The PDK used here is IHP SG13G2 with a modified .lib file: the timing, capacitance and power values were changed, while the .lef, .gds and wire RC files are unchanged. All results below are for the modified .lib, and differ from what the original PDK gives.

--- config.mk ---
export PLATFORM = ihp-sg13g2
export DESIGN_NAME = if_id_skid_stage
export DESIGN_NICKNAME = d
export VERILOG_FILES = /design/src/rtl/if_id_skid_stage.sv
export SDC_FILE = /design/constraint.sdc
export NUM_CORES = 1
export LEC_CHECK = 0
export BUFFER_PORTS_ARGS = -buffer_cell sg13g2_buf_2
export CORE_ASPECT_RATIO = 0.7
export CORE_MARGIN = 20
export CORE_UTILIZATION = 40
export DETAILED_ROUTE_END_ITERATION = 10
export GPL_ROUTABILITY_DRIVEN = 0
export GPL_TIMING_DRIVEN = 0
export LIB_FILES = /design/modified/sg13g2_stdcell_typ_1p20V_25C.lib
export PLACE_DENSITY = 0.72
export SETUP_SLACK_MARGIN = 0.1
export SLEW_MARGIN = 40
export SYNTH_ARGS = -nofsm -noshare
export SYNTH_HDL_FRONTEND = slang
export SYNTH_SLANG_ARGS = --single-unit
--- constraint.sdc ---
create_clock -name clk_i -period 8.59 [get_ports clk_i]
set_input_delay 0.859 -clock clk_i [delete_from_list [all_inputs] [get_ports clk_i]]
set_output_delay 0.859 -clock clk_i [all_outputs]
set_load 0.005 [all_outputs]
--- src/rtl/if_id_skid_stage.sv ---
// IF/ID pipeline register with valid/ready handshake and a two-entry skid buffer.
// All outputs, including ready_o, are driven straight from flops.
module if_id_skid_stage #(
  parameter int          WIDTH     = 32,
  parameter logic [31:0] NOP_INSTR = 32'h0000_0000
) (
  input  logic             clk_i,
  input  logic             reset_i,
  input  logic             flush_i,
  input  logic             valid_i,
  output logic             ready_o,
  input  logic [WIDTH-1:0] instr_i,
  input  logic [WIDTH-1:0] pc_plus4_i,
  output logic             valid_o,
  input  logic             ready_i,
  output logic [WIDTH-1:0] instr_o,
  output logic [WIDTH-1:0] pc_plus4_o,
  output logic [1:0]       occupancy_o
);

  localparam logic [WIDTH-1:0] NOP = WIDTH'(NOP_INSTR);

  typedef enum logic [1:0] {EMPTY, BUSY, FULL} state_t;

  state_t           state;
  logic [WIDTH-1:0] skid_instr, skid_pc;
  logic             in_fire, out_fire;

  assign in_fire  = valid_i & ready_o;
  assign out_fire = valid_o & ready_i;

  always_ff @(posedge clk_i or posedge reset_i) begin
    if (reset_i) begin
      state       <= EMPTY;
      instr_o     <= NOP;
      pc_plus4_o  <= '0;
      skid_instr  <= '0;
      skid_pc     <= '0;
      valid_o     <= 1'b0;
      ready_o     <= 1'b1;
      occupancy_o <= 2'd0;
    end else if (flush_i) begin
      // Skid contents are left alone; they become unreachable once state is EMPTY.
      state       <= EMPTY;
      instr_o     <= NOP;
      pc_plus4_o  <= '0;
      valid_o     <= 1'b0;
      ready_o     <= 1'b1;
      occupancy_o <= 2'd0;
    end else begin
      case (state)
        EMPTY: begin
          if (in_fire) begin
            state       <= BUSY;
            instr_o     <= instr_i;
            pc_plus4_o  <= pc_plus4_i;
            valid_o     <= 1'b1;
            occupancy_o <= 2'd1;
          end
        end
        BUSY: begin
          if (in_fire && out_fire) begin
            instr_o    <= instr_i;
            pc_plus4_o <= pc_plus4_i;
          end else if (in_fire) begin
            state       <= FULL;
            skid_instr  <= instr_i;
            skid_pc     <= pc_plus4_i;
            ready_o     <= 1'b0;
            occupancy_o <= 2'd2;
          end else if (out_fire) begin
            state       <= EMPTY;
            instr_o     <= NOP;
            pc_plus4_o  <= '0;
            valid_o     <= 1'b0;
            occupancy_o <= 2'd0;
          end
        end
        FULL: begin
          // ready_o is low here, so only the output side can move.
          if (out_fire) begin
            state       <= BUSY;
            instr_o     <= skid_instr;
            pc_plus4_o  <= skid_pc;
            ready_o     <= 1'b1;
            occupancy_o <= 2'd1;
          end
        end
        default: begin
          state       <= EMPTY;
          instr_o     <= NOP;
          pc_plus4_o  <= '0;
          valid_o     <= 1'b0;
          ready_o     <= 1'b1;
          occupancy_o <= 2'd0;
        end
      endcase
    end
  end

endmodule

--- ihp-sg13g2_excerpts/config.mk ---
# Some lines of ihp-sg13g2/config.mk
# The design's config.mk overrides what is set with ?=.
export DONT_USE_CELLS += \
sg13g2_lgcp_1 \
sg13g2_sighold \
sg13g2_slgcp_1 \
sg13g2_dfrbp_2
export MIN_ROUTING_LAYER    ?= Metal2
export MAX_ROUTING_LAYER    ?= Metal5
--- ihp-sg13g2_excerpts/tech.lef ---
# Some lines of ihp-sg13g2/lef/sg13g2_tech.lef
LAYER Metal1
  TYPE ROUTING ;
  DIRECTION HORIZONTAL ;
  PITCH 0.42 ;
  WIDTH 0.16 ;
END Metal1
LAYER Metal2
  TYPE ROUTING ;
  DIRECTION VERTICAL ;
  PITCH 0.48 ;
  WIDTH 0.20 ;
END Metal2
LAYER Metal3
  TYPE ROUTING ;
  DIRECTION HORIZONTAL ;
  PITCH 0.42 ;
  WIDTH 0.20 ;
END Metal3
LAYER Metal4
  TYPE ROUTING ;
  DIRECTION VERTICAL ;
  PITCH 0.48 ;
  WIDTH 0.20 ;
END Metal4
LAYER Metal5
  TYPE ROUTING ;
  DIRECTION HORIZONTAL ;
  PITCH 0.42 ;
  WIDTH 0.20 ;
END Metal5
# Some lines of ihp-sg13g2/lef/sg13g2_stdcell.lef
SITE CoreSite
  CLASS CORE ;
  SIZE 0.48 BY 3.78 ;
END CoreSite
--- ihp-sg13g2_excerpts/setRC.tcl ---
# Some lines of ihp-sg13g2/setRC.tcl
# kohm/um and pF/um, for estimates until the routed wires are extracted.
set_layer_rc -layer Metal2 -resistance 2.53519E-03 -capacitance 1.69121E-04
set_layer_rc -layer Metal3 -resistance 1.54329E-03 -capacitance 1.82832E-04
set_layer_rc -layer Metal4 -resistance 6.31424E-04 -capacitance 1.66454E-04
set_layer_rc -layer Metal5 -resistance 6.84051E-04 -capacitance 8.57431E-05
set_wire_rc -signal -resistance 2.07259E-03 -capacitance 1.73072E-04
set_wire_rc -clock -resistance 2.48603E-03 -capacitance 1.44812E-04
--- ihp-sg13g2_excerpts/modified/cells.lib ---
/* Modified .lib (not the original IHP SG13G2 values) */
/* Excerpt of the modified library that the flow read. Cells: for some kinds of gate, the type with
   the most total area after synthesis (run 1). It also covers part of the worst setup path after
   synthesis (run 1). Some of that path's arcs have their delay table, with only the index points
   near the path's slews and loads. Of an arc's conditions, only those that set its delay on the
   path are kept. Further tables are examples, with their first few index points only. Other cells,
   attributes and tables are omitted. */
/* /design/modified/sg13g2_stdcell_typ_1p20V_25C.lib (modified) */
library (sg13g2_stdcell_typ_1p20V_25C) {
  delay_model : table_lookup;
  capacitive_load_unit (1,pf);
  leakage_power_unit : "1pW";
  time_unit : "1ns";
  voltage_unit : "1V";
  nom_voltage : 1.2;
  power_lut_template (POWER_7x7ds1) {
    variable_1 : input_transition_time;
    variable_2 : total_output_net_capacitance;
  }
  lu_table_template (TIMING_DELAY_7x7ds1) {
    variable_1 : input_net_transition;
    variable_2 : total_output_net_capacitance;
  }
  power_lut_template (passive_POWER_7x1ds1) {
    variable_1 : input_transition_time;
  }
  cell (sg13g2_a22oi_1) {
    area : 10.8486;
    cell_leakage_power : 116.647;
    pin (Y) {
      direction : "output";
      function : "!((A1*A2)+(B1*B2))";
      timing () {
        related_pin : "A1";
        timing_sense : negative_unate;
        timing_type : combinational;
        cell_rise (TIMING_DELAY_7x7ds1) {
          index_1 ("0.0186, 0.0966");
          index_2 ("0.001, 0.0234, 0.039");
          values ( \
            "0.0670534, 0.230082, 0.341919", \
            "0.101715, 0.271381, 0.383681" \
          );
        }
      }
      internal_power () {
        related_pin : "B2";
        rise_power (POWER_7x7ds1) {
          index_1 ("0.0186, 0.0966");
          index_2 ("0.001, 0.0234, 0.039");
          values ( \
            "0.00481702, 0.00527188, 0.00524992", \
            "0.00432408, 0.00485096, 0.00496343" \
          );
        }
      }
    }
    pin (A1) {
      direction : "input";
      capacitance : 0.00462438;
    }
    pin (A2) {
      direction : "input";
      capacitance : 0.00461258;
    }
    pin (B1) {
      direction : "input";
      capacitance : 0.00452643;
    }
    pin (B2) {
      direction : "input";
      capacitance : 0.00449293;
    }
  }
  cell (sg13g2_and2_1) {
    area : 9.072;
    cell_leakage_power : 118.345;
    pin (X) {
      direction : "output";
      function : "(A*B)";
      timing () {
        related_pin : "A";
        timing_sense : positive_unate;
        timing_type : combinational;
        cell_rise (TIMING_DELAY_7x7ds1) {
          index_1 ("0.0186, 0.0966");
          index_2 ("0.001, 0.0234, 0.039");
          values ( \
            "0.0682864, 0.139134, 0.184149", \
            "0.101442, 0.173292, 0.218228" \
          );
        }
      }
    }
    pin (A) {
      direction : "input";
      capacitance : 0.00259341;
    }
    pin (B) {
      direction : "input";
      capacitance : 0.00258684;
    }
  }
  cell (sg13g2_buf_16) {
    area : 45.36;
    cell_leakage_power : 1163.73;
    pin (X) {
      direction : "output";
      function : "A";
      timing () {
        related_pin : "A";
        timing_sense : positive_unate;
        timing_type : combinational;
        cell_fall (TIMING_DELAY_7x7ds1) {
          index_1 ("0.0186, 0.0966");
          index_2 ("0.001, 0.3744");
          values ( \
            "0.0694352, 0.142516", \
            "0.110173, 0.184677" \
          );
        }
      }
    }
    pin (A) {
      direction : "input";
      capacitance : 0.0257453;
    }
  }
  cell (sg13g2_buf_8) {
    area : 23.5872;
    pin (X) {
      direction : "output";
      function : "A";
      timing () {
        related_pin : "A";
        timing_sense : positive_unate;
        timing_type : combinational;
        cell_fall (TIMING_DELAY_7x7ds1) {
          index_1 ("0.0966, 0.174, 0.3294");
          index_2 ("0.001, 0.1872, 0.312");
          values ( \
            "0.110218, 0.183646, 0.223002", \
            "0.137431, 0.213239, 0.252612", \
            "0.176741, 0.257927, 0.297365" \
          );
        }
      }
    }
    pin (A) {
      direction : "input";
      capacitance : 0.0129343;
    }
  }
  cell (sg13g2_dfrbpq_1) {
    area : 48.9888;
    cell_leakage_power : 326.73;
    pin (Q) {
      direction : "output";
      function : "IQ";
      timing () {
        related_pin : "CLK";
        timing_sense : non_unate;
        timing_type : rising_edge;
        cell_rise (TIMING_DELAY_7x7ds1) {
          index_1 ("0.0186, 0.0966, 0.174");
          index_2 ("0.001, 0.0234");
          values ( \
            "0.198516, 0.281376", \
            "0.246231, 0.329822", \
            "0.278831, 0.362268" \
          );
        }
      }
    }
    pin (CLK) {
      direction : "input";
      capacitance : 0.00404373;
      internal_power () {
        rise_power (passive_POWER_7x1ds1) {
          index_1 ("0.0186, 0.0966");
          values ( \
            "0.0178958, 0.01727" \
          );
        }
      }
    }
    pin (D) {
      direction : "input";
      capacitance : 0.00207265;
    }
    pin (RESET_B) {
      direction : "input";
      capacitance : 0.00742652;
    }
    ff (IQ,IQN) {
      clear : "RESET_B'";
      clocked_on : "CLK";
      next_state : "D";
    }
  }
  cell (sg13g2_inv_1) {
    area : 5.4432;
    cell_leakage_power : 52.2927;
    pin (Y) {
      direction : "output";
      function : "!(A)";
      timing () {
        related_pin : "A";
        timing_sense : negative_unate;
        timing_type : combinational;
        cell_rise (TIMING_DELAY_7x7ds1) {
          index_1 ("0.0186, 0.0966, 0.174");
          index_2 ("0.001, 0.0234");
          values ( \
            "0.0230325, 0.0950845", \
            "0.0446134, 0.142664", \
            "0.0553944, 0.180354" \
          );
        }
      }
    }
    pin (A) {
      direction : "input";
      capacitance : 0.00364166;
    }
  }
  cell (sg13g2_mux2_1) {
    area : 18.144;
    cell_leakage_power : 216.778;
    pin (X) {
      direction : "output";
      function : "(!S*A0)+(S*A1)";
      timing () {
        related_pin : "S";
        timing_sense : negative_unate;
        timing_type : combinational;
        when : "(A0 * !A1)";
        cell_rise (TIMING_DELAY_7x7ds1) {
          index_1 ("0.0186, 0.0966, 0.174");
          index_2 ("0.001, 0.0234");
          values ( \
            "0.191833, 0.306775", \
            "0.247113, 0.362227", \
            "0.281491, 0.396562" \
          );
        }
      }
      internal_power () {
        related_pin : "S";
        rise_power (POWER_7x7ds1) {
          index_1 ("0.0186, 0.0966");
          index_2 ("0.001, 0.0234");
          values ( \
            "0.015249, 0.0158884", \
            "0.0150955, 0.0157025" \
          );
        }
      }
    }
    pin (A0) {
      direction : "input";
      capacitance : 0.00305861;
    }
    pin (A1) {
      direction : "input";
      capacitance : 0.00317307;
    }
    pin (S) {
      direction : "input";
      capacitance : 0.00555534;
    }
  }
  cell (sg13g2_nand2_1) {
    area : 7.2576;
    cell_leakage_power : 52.8096;
    pin (Y) {
      direction : "output";
      function : "!(A*B)";
    }
    pin (A) {
      direction : "input";
      capacitance : 0.00412688;
    }
    pin (B) {
      direction : "input";
      capacitance : 0.00425871;
    }
  }
  cell (sg13g2_nand2b_2) {
    area : 14.5152;
    pin (Y) {
      direction : "output";
      function : "!(!A_N*B)";
      timing () {
        related_pin : "B";
        timing_sense : negative_unate;
        timing_type : combinational;
        cell_fall (TIMING_DELAY_7x7ds1) {
          index_1 ("0.0186, 0.0966, 0.174");
          index_2 ("0.001, 0.0468, 0.078");
          values ( \
            "0.0258467, 0.12135, 0.184069", \
            "0.0456355, 0.160153, 0.22358", \
            "0.0566288, 0.19388, 0.261169" \
          );
        }
      }
    }
    pin (A_N) {
      direction : "input";
      capacitance : 0.00314554;
    }
    pin (B) {
      direction : "input";
      capacitance : 0.00803039;
    }
  }
  cell (sg13g2_nand3_1) {
    area : 9.072;
    pin (Y) {
      direction : "output";
      function : "!(A*B*C)";
      timing () {
        related_pin : "C";
        timing_sense : negative_unate;
        timing_type : combinational;
        cell_fall (TIMING_DELAY_7x7ds1) {
          index_1 ("0.0966, 0.174, 0.3294");
          index_2 ("0.001, 0.0234");
          values ( \
            "0.0779193, 0.210337", \
            "0.0938957, 0.235172", \
            "0.115854, 0.277703" \
          );
        }
      }
    }
    pin (A) {
      direction : "input";
      capacitance : 0.00411807;
    }
    pin (B) {
      direction : "input";
      capacitance : 0.00430357;
    }
    pin (C) {
      direction : "input";
      capacitance : 0.00426021;
    }
  }
  cell (sg13g2_nor2_1) {
    area : 7.2576;
    cell_leakage_power : 38.1448;
    pin (Y) {
      direction : "output";
      function : "!(A+B)";
    }
    pin (A) {
      direction : "input";
      capacitance : 0.00301027;
    }
    pin (B) {
      direction : "input";
      capacitance : 0.00288987;
    }
  }
  cell (sg13g2_nor2_2) {
    area : 10.8864;
    pin (Y) {
      direction : "output";
      function : "!(A+B)";
      timing () {
        related_pin : "B";
        timing_sense : negative_unate;
        timing_type : combinational;
        cell_rise (TIMING_DELAY_7x7ds1) {
          index_1 ("0.0186, 0.0966");
          index_2 ("0.001, 0.0234, 0.039");
          values ( \
            "0.0472126, 0.150962, 0.220362", \
            "0.078409, 0.202528, 0.273486" \
          );
        }
      }
    }
    pin (A) {
      direction : "input";
      capacitance : 0.00574529;
    }
    pin (B) {
      direction : "input";
      capacitance : 0.00554828;
    }
  }
  cell (sg13g2_o21ai_1) {
    area : 9.072;
    cell_leakage_power : 74.7176;
    pin (Y) {
      direction : "output";
      function : "!((A1+A2)*B1)";
      timing () {
        related_pin : "A1";
        timing_sense : negative_unate;
        timing_type : combinational;
        cell_rise (TIMING_DELAY_7x7ds1) {
          index_1 ("0.0186, 0.0966, 0.174");
          index_2 ("0.001, 0.0234, 0.039");
          values ( \
            "0.0995938, 0.333204, 0.493166", \
            "0.142069, 0.381488, 0.541871", \
            "0.169687, 0.42281, 0.583781" \
          );
        }
      }
    }
    pin (A1) {
      direction : "input";
      capacitance : 0.00340527;
    }
    pin (A2) {
      direction : "input";
      capacitance : 0.00337401;
    }
    pin (B1) {
      direction : "input";
      capacitance : 0.00324173;
    }
  }
  cell (sg13g2_or2_1) {
    area : 9.072;
    cell_leakage_power : 67.788;
    pin (X) {
      direction : "output";
      function : "(A+B)";
      timing () {
        related_pin : "A";
        timing_sense : positive_unate;
        timing_type : combinational;
        cell_rise (TIMING_DELAY_7x7ds1) {
          index_1 ("0.0186, 0.0966, 0.174");
          index_2 ("0.001, 0.0234, 0.039");
          values ( \
            "0.0732767, 0.159043, 0.215506", \
            "0.12159, 0.208036, 0.264568", \
            "0.152746, 0.240323, 0.296802" \
          );
        }
      }
    }
    pin (A) {
      direction : "input";
      capacitance : 0.00244406;
    }
    pin (B) {
      direction : "input";
      capacitance : 0.00227415;
    }
  }
  cell (sg13g2_xor2_1) {
    area : 14.5152;
    cell_leakage_power : 131.22;
    pin (X) {
      direction : "output";
      function : "(A^B)";
      timing () {
        related_pin : "A";
        timing_sense : non_unate;
        timing_type : combinational;
        cell_rise (TIMING_DELAY_7x7ds1) {
          index_1 ("0.0186, 0.0966");
          index_2 ("0.001, 0.0234");
          values ( \
            "0.0540281, 0.175414", \
            "0.0803524, 0.205866" \
          );
        }
      }
    }
    pin (A) {
      direction : "input";
      capacitance : 0.00637725;
    }
    pin (B) {
      direction : "input";
      capacitance : 0.00570053;
    }
  }
}
Results with the modified .lib:
# Cells and area after synthesis (run 1), for the excerpt's cell types
# synth_cell_usage
cell	count	area_um2
dfrbpq_1	132	6466.5
mux2_1	125	2268.0
a22oi_1	66	716.0
nor2_1	67	486.3
buf_16	6	272.2
buf_8	7	165.1
o21ai_1	4	36.3
inv_1	5	27.2
nand2_1	2	14.5
nand2b_2	1	14.5
xor2_1	1	14.5
nor2_2	1	10.9
and2_1	1	9.1
nand3_1	1	9.1
or2_1	1	9.1
types not in the excerpt (10)	108	1103.2
all cells	528	11622.4

# Worst setup path after synthesis (run 1), arc by arc
# No wires, ideal clock.
# synth_path_start
path_kind	input to register
input_arrival_ns	0.8590
# synth_arcs
cell	pins	edge_in_out	input_transition_ns	load_cap_pF	cell_delay_ns	out_arrival_ns
nand2b_2	B -> Y	rise -> fall	0.0000	0.0269	0.0725	0.9315
nor2_2	B -> Y	fall -> rise	0.0869	0.0147	0.1489	1.0804
nand3_1	C -> Y	rise -> fall	0.1324	0.0127	0.1567	1.2371
buf_8	A -> X	fall -> fall	0.1300	0.1739	0.1911	1.4282
buf_16	A -> X	fall -> fall	0.0891	0.0550	0.1170	1.5452
mux2_1	S -> X	fall -> rise	0.0313	0.0021	0.2062	1.7515
# synth_capture
arrival_time_ns	1.7515
t_required_ns	8.4311
slack_ns	6.6796

Results with the modified .lib:
==> run summary, run 1 <==
The clock tree synthesis step divided the H-tree into 5 levels. The share of total power dissipated in sequential elements is 55.0%. Ranked by instance count, the synthesized netlist is headed by dfrbpq_1 (132), mux2_1 (125), nor2_1 (67). The number of antenna violations at the first check in global routing came out at 0. Buffers placed on the I/O ports in this run total 136. The floorplan step set the die height to 183 um. The average wire per standard cell is 35.6 um, and the number of cells on the worst reg-to-reg path is 9. The wire length of the first global-routing pass was 41.9 mm; the worst max-slew margin expressed relative to the limit was 71.9%. In this run the power spent charging and discharging nets is 0.666 mW. The wire-length estimate of the detail-placed layout is 21.3 mm. The width of the die was 244 um.

Dividing total power by cell area gives a power density of 249 nW/um^2. The endpoint type of the worst setup path is a flip-flop. Net switching is 17.9% of the power.

In this run the core area contains 37 standard-cell rows. The total overflow left after global routing is 0. After detailed routing, the number of vias per cell comes to 6.44. The routed design could run at a clock period as short as 2.84 ns. The clock-pin transition on the worst setup and hold timing paths was 0.03 ns; the TritonCTS buffer count was 49. Hold violation total from the final report: 0. The post-route netlist has 30.0% of its cells at a drive strength greater than 1.

The library cell with the highest instance count after synthesis is dfrbpq_1. Setup repair after global routing left no endpoint under its margin. Based on the critical path, the design can be clocked at up to 352 MHz. The startpoint type of the worst setup path was a flip-flop. The logs give 0 for the remaining antenna violation count after routing and 25 for the count of different cell masters after synthesis. The tools report the worst-case hold slack as 0.448 ns. In this run the biggest area consumer among cell types represents 55.6% of the synthesized area. Maximum clock skew at final layout: 0.0106 ns.

Max-fanout violation count: 1. Adding up every negative setup slack in the final design gives 0 ns. Sequential cells were found to cover 55.6% of the synthesized design area. Compared with the post-synthesis result, the final layout area differs by 28.2%. For the hold-fix buffer count after cts, the log shows 0. The run gives 3.05 mW as the internal power summed over all cells.

The path with the worst hold slack has its endpoint at instr_o[7]. For this design the top-level I/O count stands at 137. The checks that failed: max-fanout violations. Yosys attributes the largest share of cell area to dfrbpq_1 (56%), mux2_1 (20%), a22oi_1 (6.2%).

The run finished, with violations left. For the worst voltage drop across the vdd grid, the log shows 5500 uV. Highest-delay cell along the critical path: buf_1. The critical path goes through buf_4 > buf_1 > nor2_2 > nand3_1 > buf_8 > buf_1 > buf_16 > buf_1 > mux2_1. The type of the worst min-delay path is reg -> reg.

At the pin with the least slew margin, the transition time is 0.705 ns. For this design, the sink count on the clock tree is 132. The later pin in the worst-skew pair is clocked with a latency of 0.49 ns. Buffers added to address setup during post-CTS repair amount to 0. TritonCTS built the clock tree.

Combinational logic burns 16.7% of the power. For the wire length after detailed routing, the log shows 28.0 mm. In this run the critical register-to-register path is captured at skid_pc[4]. The total routing usage reported by global routing came out at 8.32%. In this run the critical register-to-register path is launched from state[1].

STA puts the critical path data required time at 8.90 ns. The initial utilization of the core area, before any placement, comes to 40.8%. The most numerous cell type found on the critical path is buf_1. Setup violations remaining at the end of the flow were counted as 0. The total of warnings raised by yosys came out at 1. The design received a total of 0 well taps at floorplan. The maximum buffer depth of the clock tree is 3. The logs give 275 for the count of routing violations after the opening detailed-route iteration and 3.15 ns for the data arrival time of the critical path.

Synthesis produced 528 cells. The number of max-capacitance violations reported was 0. For this run, the slowest stage of the critical path takes 0.56 ns. Summed over all instances, the cell type with the most area after synthesis is dfrbpq_1.

The cell depth of the worst min-delay path was 2. The number of global-route vias before repair was 5563. The core region is 28500 um^2.

The mean post-synth cell area works out to 22.0 um^2. Synthesis inferred 132 register bits. When the netlist entered floorplanning its net count stood at 597.

At the end of the flow, the number of nets in the layout was 853. Fraction of power consumed by the clock network: 28.3%. For the number of diodes, the log shows 0. Maximum number of pins on one net before global-route repair: 17. Along the worst path, the maximum fanout reaches 8. The worst-case register-to-register setup slack is 5.75 ns. After detailed routing, the number of remaining DRC violations is 0. For this run, the leading register cell type out of synthesis is dfrbpq_1.

In this run the static leakage power is 532 nW. The cell chosen for the clock root was buf_8. In the finished design, the share of the clock period the worst path needs comes to 33.1%. Once the clock tree was built, the resizer swapped 0 gates to a different size. The worst setup path is of the reg -> reg kind. For this run, the detailed router's first-pass iteration total came to 4. The tools report the number of pins exceeding their max-slew limit in the final report as 0.

The total standard cell area after synthesis came out at 11600 um^2. Vias after detailed routing: 5061. The die covers 44500 um^2. The worst hold path begins at instr_o[7].
power by group through the flow:
| stage | registers, mW | logic [mW] | clock network [mW] |
|---|---|---|---|
| 2_1_floorplan | 2.04 | 0.386 | 0 |
| 3_3_place_gp | 2.06 | 0.575 | 0 |
| 3_5_place_dp | 2.05 | 0.618 | 0 |
| 4_1_cts | 2.05 | 0.625 | 1.05 |
| 5_1_grt | 2.06 | 0.664 | 1.09 |
| 6_report | 2.05 | 0.620 | 1.05 |
per-layer routing:
layer	part of all wire [%]	wire length, um	GRT usage [%]	vias to the layer above
Metal5	0	0	0	-
Metal4	0.88	246	0	0
Metal3	46	12800	13.9	70
Metal2	53	14900	20.0	2435
Metal1	-	-	-	2556
metrics by stage:
step                std cells  cell area (um^2)  utilization (%)  setup slack (ns)  power (mW)
floorplan                 528             11600                -              3.65        2.43
global placement          664             12900             45.2              2.72        2.64
detailed placement        732             13400             46.9              5.54        2.67
CTS                       785             14900             52.3              5.71        3.72
global route              786             14900             52.3              5.58        3.81
finish                    786             14900             52.3              5.75        3.72
cell type report:
cell class | count | area (um^2)
Sequential cell | 132 | 6470
Inverter | 5 | 27.2
Fill cell | 1546 | 13600
Timing Repair Buffer | 205 | 1730
Buffer | 45 | 777
Clock buffer | 53 | 1540
Multi-Input combinational cell | 346 | 4350
state kept, by name, summed over array words and instances (netlist names):
register and flops:
ready_o 1, state 2, valid_o 1, skid_pc 32, instr_o 32, skid_instr 32
pc_plus4_o 32
cell families after synthesis:
| kind of cell | synth area share (%) |
|---|---|
| compound gates | 11.7 |
| xor+xnor | 0.125 |
| buf+inv | 6.92 |
| flops | 55.6 |
| mux | 20.4 |
| simple gates | 5.21 |
placed cells by master, fill, tap and decap left out:
master and count:
buf_2 155, nor3_1 1, o21ai_1 4, buf_4 11, buf_8 40, inv_1 5, nor2_2 1, nand3_1 1
nand2b_2 1, a21oi_1 66, a22oi_1 66, nand2b_1 1, dfrbpq_1 132, nor2_1 67, a21o_1 1, buf_1 75
or2_1 1, nand2_1 2, buf_16 22, nor4_2 1, xor2_1 1, nand3b_1 1, and2_1 1, mux2_1 125
mux2_2 5
worst max path at each step:
stage,start,end,slack [ns],cells after the start
after global placement,reset_i,pc_plus4_o[15],2.72,2
final,state[1],skid_pc[4],5.75,9
after global routing,state[1],skid_pc[28],5.58,9
after CTS,state[1],skid_pc[28],5.71,9
after floorplan,reset_i,instr_o[0],3.65,1
after detailed placement,valid_i,skid_instr[0],5.54,9
critical path: cells and delay by family, from the launching register on:
family | cells | cell delay [ns]
multiplexers | 1 | 0.40
buffers and inverters | 6 | 1.63
AND/OR/NAND/NOR | 2 | 0.36
flip-flops | 1 | 0.26
Power figures use the tool's default switching activity.
==> inputs of run 2 (changes only) <==
--- a/config.mk
+++ b/config.mk
@@ -13,7 +13,7 @@
 export GPL_ROUTABILITY_DRIVEN = 0
 export GPL_TIMING_DRIVEN = 0
 export LIB_FILES = /design/modified/sg13g2_stdcell_typ_1p20V_25C.lib
-export PLACE_DENSITY = 0.72
+export PLACE_DENSITY = 0.74
 export SETUP_SLACK_MARGIN = 0.1
 export SLEW_MARGIN = 40
 export SYNTH_ARGS = -nofsm -noshare
==> constraint.sdc (replaced) <==
create_clock -name clk_i -period 2.3 [get_ports clk_i]
set_input_delay 0.23 -clock clk_i [delete_from_list [all_inputs] [get_ports clk_i]]
set_output_delay 0.23 -clock clk_i [all_outputs]
set_load 0.005 [all_outputs]
Results with the modified .lib:
==> run 2 against run 1 <==
Combinational power grew to 3.7 times the previous value. The flow still finishes with violations (max-fanout violations). Clock power increased to 3.7 times the previous value. Core utilization increased by 0.27 points. Sequential power rose to 3.7 times the previous value. Critical endpoint is now instr_o[29]. Largest power group unchanged. Die area unchanged. Global-route usage shrank 0.13 points. Non-clock buffer count rose by 1.
==> run summary, run 2 (synthesized netlist as in run 1, its figures left out) <==
The worst setup path is captured at a flip-flop. Number of I/O port buffers: 136. During I/O placement, the number of pins put on the boundary was 137. The tools report the remaining design rule violation count as 0. The proportion of total power due to net switching was 17.6%; the number of antenna violations at the first check in global routing was 0. Before antenna repair, the detailed router went through 4 iterations.

Subtracting the final worst setup slack from the clock period gives 2.09 ns. The run gives 2.44 mW as the net switching power. The final layout net count was 854; the transition time at the pin with the least slew margin was 0.352 ns. The routed length on Metal4 came out at 416 um.

The number of global-route vias before repair is 5636, and the wire length after detailed routing is 27.2 mm. After detailed routing, the average wire length per cell comes to 34.5 um. The data arrival time of the critical path is 2.41 ns.

The most common library cell in the layout ignoring fill and taps is buf_2. Once routing completed, OpenROAD measured the worst setup slack at 0.213 ns. The width of the die is 244 um, and the number of pins exceeding their max-slew limit in the final report is 0. The logs give 40.8% for the initial core utilization and 28.2% for the fraction of power consumed by the clock network.

Prior to clock tree synthesis, the placed netlist has a worst setup slack of -0.585 ns. Dividing the detail-routed via count by the number of cells gives 6.41. The root buffer cell chosen for the clock tree is buf_8. The run gives 55.1% as the sequential fraction of design power. The run gives 0.50 ns as the worst-skew pair later-pin latency. Type of the worst min-delay path: in -> reg. The final setup violation count is 0.

The required time reported for the critical path endpoint was 2.62 ns; the maximum clock skew at final layout was 0.00970 ns. The maximum buffer depth of the clock tree came out at 3. The largest fanout on the critical path was 8; the worst-case register-to-register setup slack was 0.21 ns. The worst max-slew margin expressed relative to the limit is 86.0%. Setup repair after global routing left no endpoint under its margin.

The flow ran to the end, but the final reports show violations. The share of total power dissipated in combinational logic is 16.7%. The overall die area was 44500 um^2; the post-route Metal2 wirelength was 14.0 mm. The startpoint type of the worst setup path is a flip-flop.

After clock tree synthesis, the clock-pin slew on the worst setup and hold paths is 0.03 ns. Including well taps, the total number of placed cells is 733. The run gives 9480 uV as the worst voltage drop across the vdd grid.

The run gives 37 as the number of rows created at floorplan. The repair_antennas step left the layout with diodes totalling 0. The tree built by TritonCTS fans out to 132 sinks. TritonCTS built the clock tree.

The run gives 1486 as the filler cell count. The chip height is 183 um. The post-route netlist has 32.5% of its cells at a drive strength greater than 1. Relative to the synthesized area, the layout overhead comes to 28.8%.

The final cycle utilization of the critical path is 90.7%. The H-tree was split into 5 levels. The count of routing violations after the opening detailed-route iteration is 270, and the vias after detailed routing is 5042.

Internal power comes to 11.4 mW. The run gives 0 as the remaining antenna violation count after routing. Across the run, the number of max-cap violations was 0. The maximum clock frequency came out at 479 MHz. In the layout the commonest cells are buf_2 (170), dfrbpq_1 (132), mux2_1 (125), nor2_1 (67). The checks that failed: max-fanout violations.

Across every metal layer, demand over resource in global routing totals 8.19%. The total overflow left after global routing is 0. The tools report the max-fanout violation count as 1.

The TritonCTS buffer count is 49. The setup path with the least slack is of type reg -> reg. The hold violation total from the final report is 0.

The non-filler instance count after layout was 787. The floorplan core area is 28500 um^2, and the detailed placer's ending HPWL is 21.0 mm. Wire segments on Metal3 add up to 12.7 mm in the final route. The wire length of the first global-routing pass is 41.3 mm. The analysis attributes to cell leakage a power of 536 nW. During tapcell insertion the tool placed 0 well taps.

Entering global routing, the biggest net connects 17 pins. Ratio of total power to cell area: 924 nW/um^2.
==> run 2: cell types whose count changed in the layout (fill, tap and decap cells not counted), sizes merged <==
cell / previous run / this run
dlygate4sd3: 0 / 1
==> run 2: power by group through the flow <==
stage          Clock (mW)  Combinational (mW)  Sequential (mW)
2_1_floorplan           0                1.44             7.56
3_3_place_gp            0                2.14             7.62
3_5_place_dp            0                2.29             7.67
4_1_cts              3.92                2.32             7.63
5_1_grt              4.05                2.48             7.70
6_report             3.91                2.31             7.63
==> run 2: cell type report <==
cell class	instances	area [um^2]	area share (%)
buffer	45	777	5.18
clock buffer	53	1540	10.3
inverter	5	32.7	0.218
multi-input combinational	346	4350	29.1
sequential	132	6470	43.2
timing repair buffer	206	1810	12.1
==> run 2: worst paths after layout <==
| check | startpoint | to | depth (start not counted) |
|---|---|---|---|
| max reg2reg | state[1] | instr_o[29] | 9 |
| max in group asynchronous | reset_i | instr_o[26] | 6 |
| min | pc_plus4_i[28] | skid_pc[28] | 2 |
| max | state[1] | instr_o[29] | 9 |
| min reg2reg | instr_o[24] | instr_o[24] | 2 |
| min in group asynchronous | reset_i | skid_instr[7] | 4 |
==> run 2: repair_timing <==
item,4_1_cts,5_1_grt
endpoints found under the hold margin,2,0
pin swaps,0,0
hold buffers,1,0
endpoints found under the setup margin,104,47
setup buffers,0,0
gates resized for setup,15,8
==> run 2: critical path: stages (launching register included) <==
cell and delay (ns):
dfrbpq_1 0.25, buf_4 0.13, buf_4 0.16, buf_4 0.14
buf_2 0.18, buf_2 0.15, buf_1 0.24, mux2_1 0.37
a22oi_1 0.16, a21oi_1 0.12
==> run 2: routing by layer <==
metal / share of wire (%) / track usage, % / up-vias
Metal5: 0 / 0 / -
Metal4: 1.5 / 0.147 / 0
Metal3: 47 / 14.0 / 66
Metal2: 52 / 19.1 / 2423
Metal1: - / - / 2553
==> run 2: per-stage QoR <==
step	hold WS (ns)	TNS (ns)	util [%]	area (um^2)	total power [mW]
after global routing	0.0114	0	52.6	15000	14.2
after global placement	0.427	0	45.2	12900	9.76
final	0.0453	0	52.6	15000	13.8
after floorplan	0.300	0	-	11600	9.00
after detailed placement	0.434	-31.21	47.0	13400	9.96
after CTS	0.0206	0	52.6	15000	13.9
==> inputs of run 3 (changes only) <==
--- a/config.mk
+++ b/config.mk
@@ -14,7 +14,7 @@
 export GPL_TIMING_DRIVEN = 0
 export LIB_FILES = /design/modified/sg13g2_stdcell_typ_1p20V_25C.lib
 export PLACE_DENSITY = 0.74
-export SETUP_SLACK_MARGIN = 0.1
+export SETUP_SLACK_MARGIN = 0.5
 export SLEW_MARGIN = 40
 export SYNTH_ARGS = -nofsm -noshare
 export SYNTH_HDL_FRONTEND = slang
Results with the modified .lib:
==> run 3 against run 2 <==
The flow still finishes with violations (max-fanout violations). Sequential share of layout area shrank 1.2 points. Routed wire length rose by 0.79%. Clock skew down 0.0011 ns. Critical path depth stayed put. Power rose by 0.98%. Via count grew 1.8%. Maximum frequency grew 21%. Flip-flop and latch count did not move. Setup slack gained 0.36 ns. Non-clock buffer count up 5. Final area rose by 2.8%. Largest power group unchanged.
==> run summary, run 3 (synthesized netlist as in run 1, its figures left out) <==
In this run, flip-flops and latches consume 54.6% of the power. The floorplan step defined a core boundary enclosing 28500 um^2. The setup slack of the critical path after layout was 0.577 ns. The tools report the endpoint of the worst hold-timing path as skid_pc[16]. In this run the static leakage power is 534 nW.

The remaining design rule violation count came out at 0. Summed over all layers, the routed wires come to 27.4 mm. For the post-route Metal2 wirelength, the log shows 14.2 mm.

Combinational logic is responsible for 17.5% of the overall power. For the number of pins exceeding their max-slew limit in the final report, the log shows 0. The flow ran to the end, but the final reports show violations. During placement, the flow inserted port buffers numbering 136. The largest fanout on the critical path is 8, and the required time reported for the critical path endpoint is 2.62 ns. Hold path startpoint: pc_plus4_i[16]. The vias after detailed routing is 5134, and the routed length on Metal4 is 324 um. In this run the core area contains 37 standard-cell rows.

The worst setup path is of the reg -> reg kind. Total power for the finished layout comes to 14.0 mW. The internal power summed over all cells is 11.5 mW. The top cell types in the final layout, fill and taps aside, are buf_2 (164), dfrbpq_1 (130), mux2_1 (125).

Maximum number of pins on one net before global-route repair: 17. The endpoint of the most critical register-to-register path is skid_pc[11]. The layout has 1463 filler cells. Setup repair after global routing could not meet its margin everywhere.

For this design the total switching power over the nets is 2.46 mW. The run gives 15400 um^2 as the area of all placed cells without fillers. The max-fanout violation count came out at 1.

The worst voltage drop across the vdd grid was 6200 uV. The tools report the remaining antenna violation count after routing as 0. From synthesis to final layout, the design area changed by 32.5%. The number of antenna diodes in the final layout is 0. CTS built an H-tree with a depth of 5. The run gives 12.8 mm as the Metal3 wirelength from detailed routing. The maximum clock skew at final layout was 0.00861 ns. The hold violation total from the final report came out at 0. TritonCTS built the clock tree.

The first global-routing pass estimated 41.5 mm of wire. The final setup violation count is 0. The worst path uses 74.9% of the clock period. The number of cells on the worst reg-to-reg path was 9; the number of antenna violations at the first check in global routing was 0. At the pin with the least slew margin, the transition time is 0.349 ns. STA classifies the critical path endpoint as a flip-flop. The chip height works out to 183 um. Number of max-capacitance violations reported: 0. Most common library cell in the layout ignoring fill and taps: buf_2. After detailed routing, the average wire length per cell comes to 34.6 um.

The cell chosen for the clock root was buf_8. For this run, the post-layout net count is 859. The clock reaches the later pin of the worst-skew pair after 0.50 ns. The run gives 3 as the maximum buffer depth of the clock tree. Pin placement for this block handled 137 I/O pins.

The run gives 2.05 ns as the data arrival time of the critical path. For this design, the sink count on the clock tree is 132. The fraction of layout cells with a size suffix above 1 is 35.4%, and the number of well taps is 0. The type of the worst min-delay path is in -> reg.

Once detailed placement completed, the half-perimeter wirelength came to 21.0 mm. The smallest clock period supported by the final layout is computed as 1.72 ns. Counting the buffers created by CTS gives 49. The first detailed-routing pass took 4 iterations. The ratio of total power to cell area was 908 nW/um^2; the cell depth of the worst min-delay path was 2.

In this run the tightest slew margin relative to its limit is 86.1%. For this run, the total global-route usage over all layers was measured as 8.23%. The logs give 44500 um^2 for the overall die area and 0.58 ns for the worst-case register-to-register setup slack. Static timing analysis puts the maximum clock frequency at 580 MHz. Clock-pin slew was measured on the worst setup and hold paths at 0.03 ns. The clock network is responsible for 27.9% of the overall power. In this run, the number of DRC markers left after iteration 0 of detailed routing was 371. The final reports fail on max-fanout violations. Once the floorplan was initialized, standard cells occupied 40.8% of the core. After detailed placement, the total cell area comes to 13400 um^2. The detail-routed via count per cell was 6.48. The run gives 0 as the overflow left after global routing.

The startpoint identified for the worst register-to-register timing path is state[1]. The number of global-route vias before repair came out at 5658. The worst setup path is launched from a flip-flop. Measured along the x axis, the die boundary spans 244 um.

At the placement stage, the worst setup path has a slack of -0.585 ns. The proportion of total power due to net switching is 17.6%.
-- run 3: layout make-up --
type	count	area, um^2	area share (%)
Buffer	45	816	5.30
Clock buffer	53	1540	10.0
Sequential cell	132	6470	42.0
Multi-Input combinational cell	346	4370	28.3
Timing Repair Buffer	211	2180	14.1
Inverter	5	32.7	0.212
-- run 3: per-layer routing --
| metal | global-route usage, % | part of all wire (%) | vias up |
|---|---|---|---|
| Metal1 | - | - | 2575 |
| Metal2 | 19.3 | 52 | 2484 |
| Metal3 | 14.1 | 47 | 73 |
| Metal4 | 0.108 | 1.2 | 2 |
| Metal5 | 0 | 0.0037 | - |
-- run 3: what timing repair did --
action | in CTS | in global routing
setup buffers | 3 | 2
hold buffers | 1 | 0
setup endpoints to repair | 127 | 79
resized for setup | 56 | 29
pin swaps | 5 | 19
hold endpoints to repair | 2 | 0
-- run 3: worst max path at each step --
stage               startpoint     endpoint  slack [ns]  cells past startpoint
finish                state[1]  skid_pc[11]        0.58                      9
global route           ready_o   skid_pc[6]        0.48                      7
CTS                   state[1]  instr_o[10]        0.45                     10
detailed placement    state[1]  skid_pc[29]       -0.58                      9
global placement       reset_i  skid_pc[18]        0.44                      2
floorplan              reset_i   instr_o[0]        0.81                      1
-- run 3: worst max-delay path, cell delays in order (launching register included) --
cell      delay [ns]
dfrbpq_2        0.24
buf_4           0.10
buf_8           0.11
nor2_2          0.13
nand3_1         0.16
buf_8           0.16
buf_8           0.15
buf_16          0.11
buf_4           0.12
mux2_1          0.26
-- run 3: power by group through the flow --
stage / Combinational, mW / Clock, mW / Sequential (mW)
floorplan: 1.44 / 0 / 7.56
global placement: 2.14 / 0 / 7.62
detailed placement: 2.29 / 0 / 7.67
CTS: 2.38 / 3.92 / 7.63
global route: 2.61 / 4.05 / 7.70
finish: 2.44 / 3.91 / 7.63
-- run 3: through the flow --
stage | hold slack [ns] | cells | TNS [ns] | utilization [%]
final | 0.0464 | 792 | 0 | 54.1
after global routing | 0.0132 | 792 | 0 | 54.1
after CTS | 0.0206 | 790 | 0 | 53.3
after detailed placement | 0.434 | 733 | -31.21 | 47.0
after global placement | 0.427 | 664 | 0 | 45.2
after floorplan | 0.300 | 528 | 0 | -
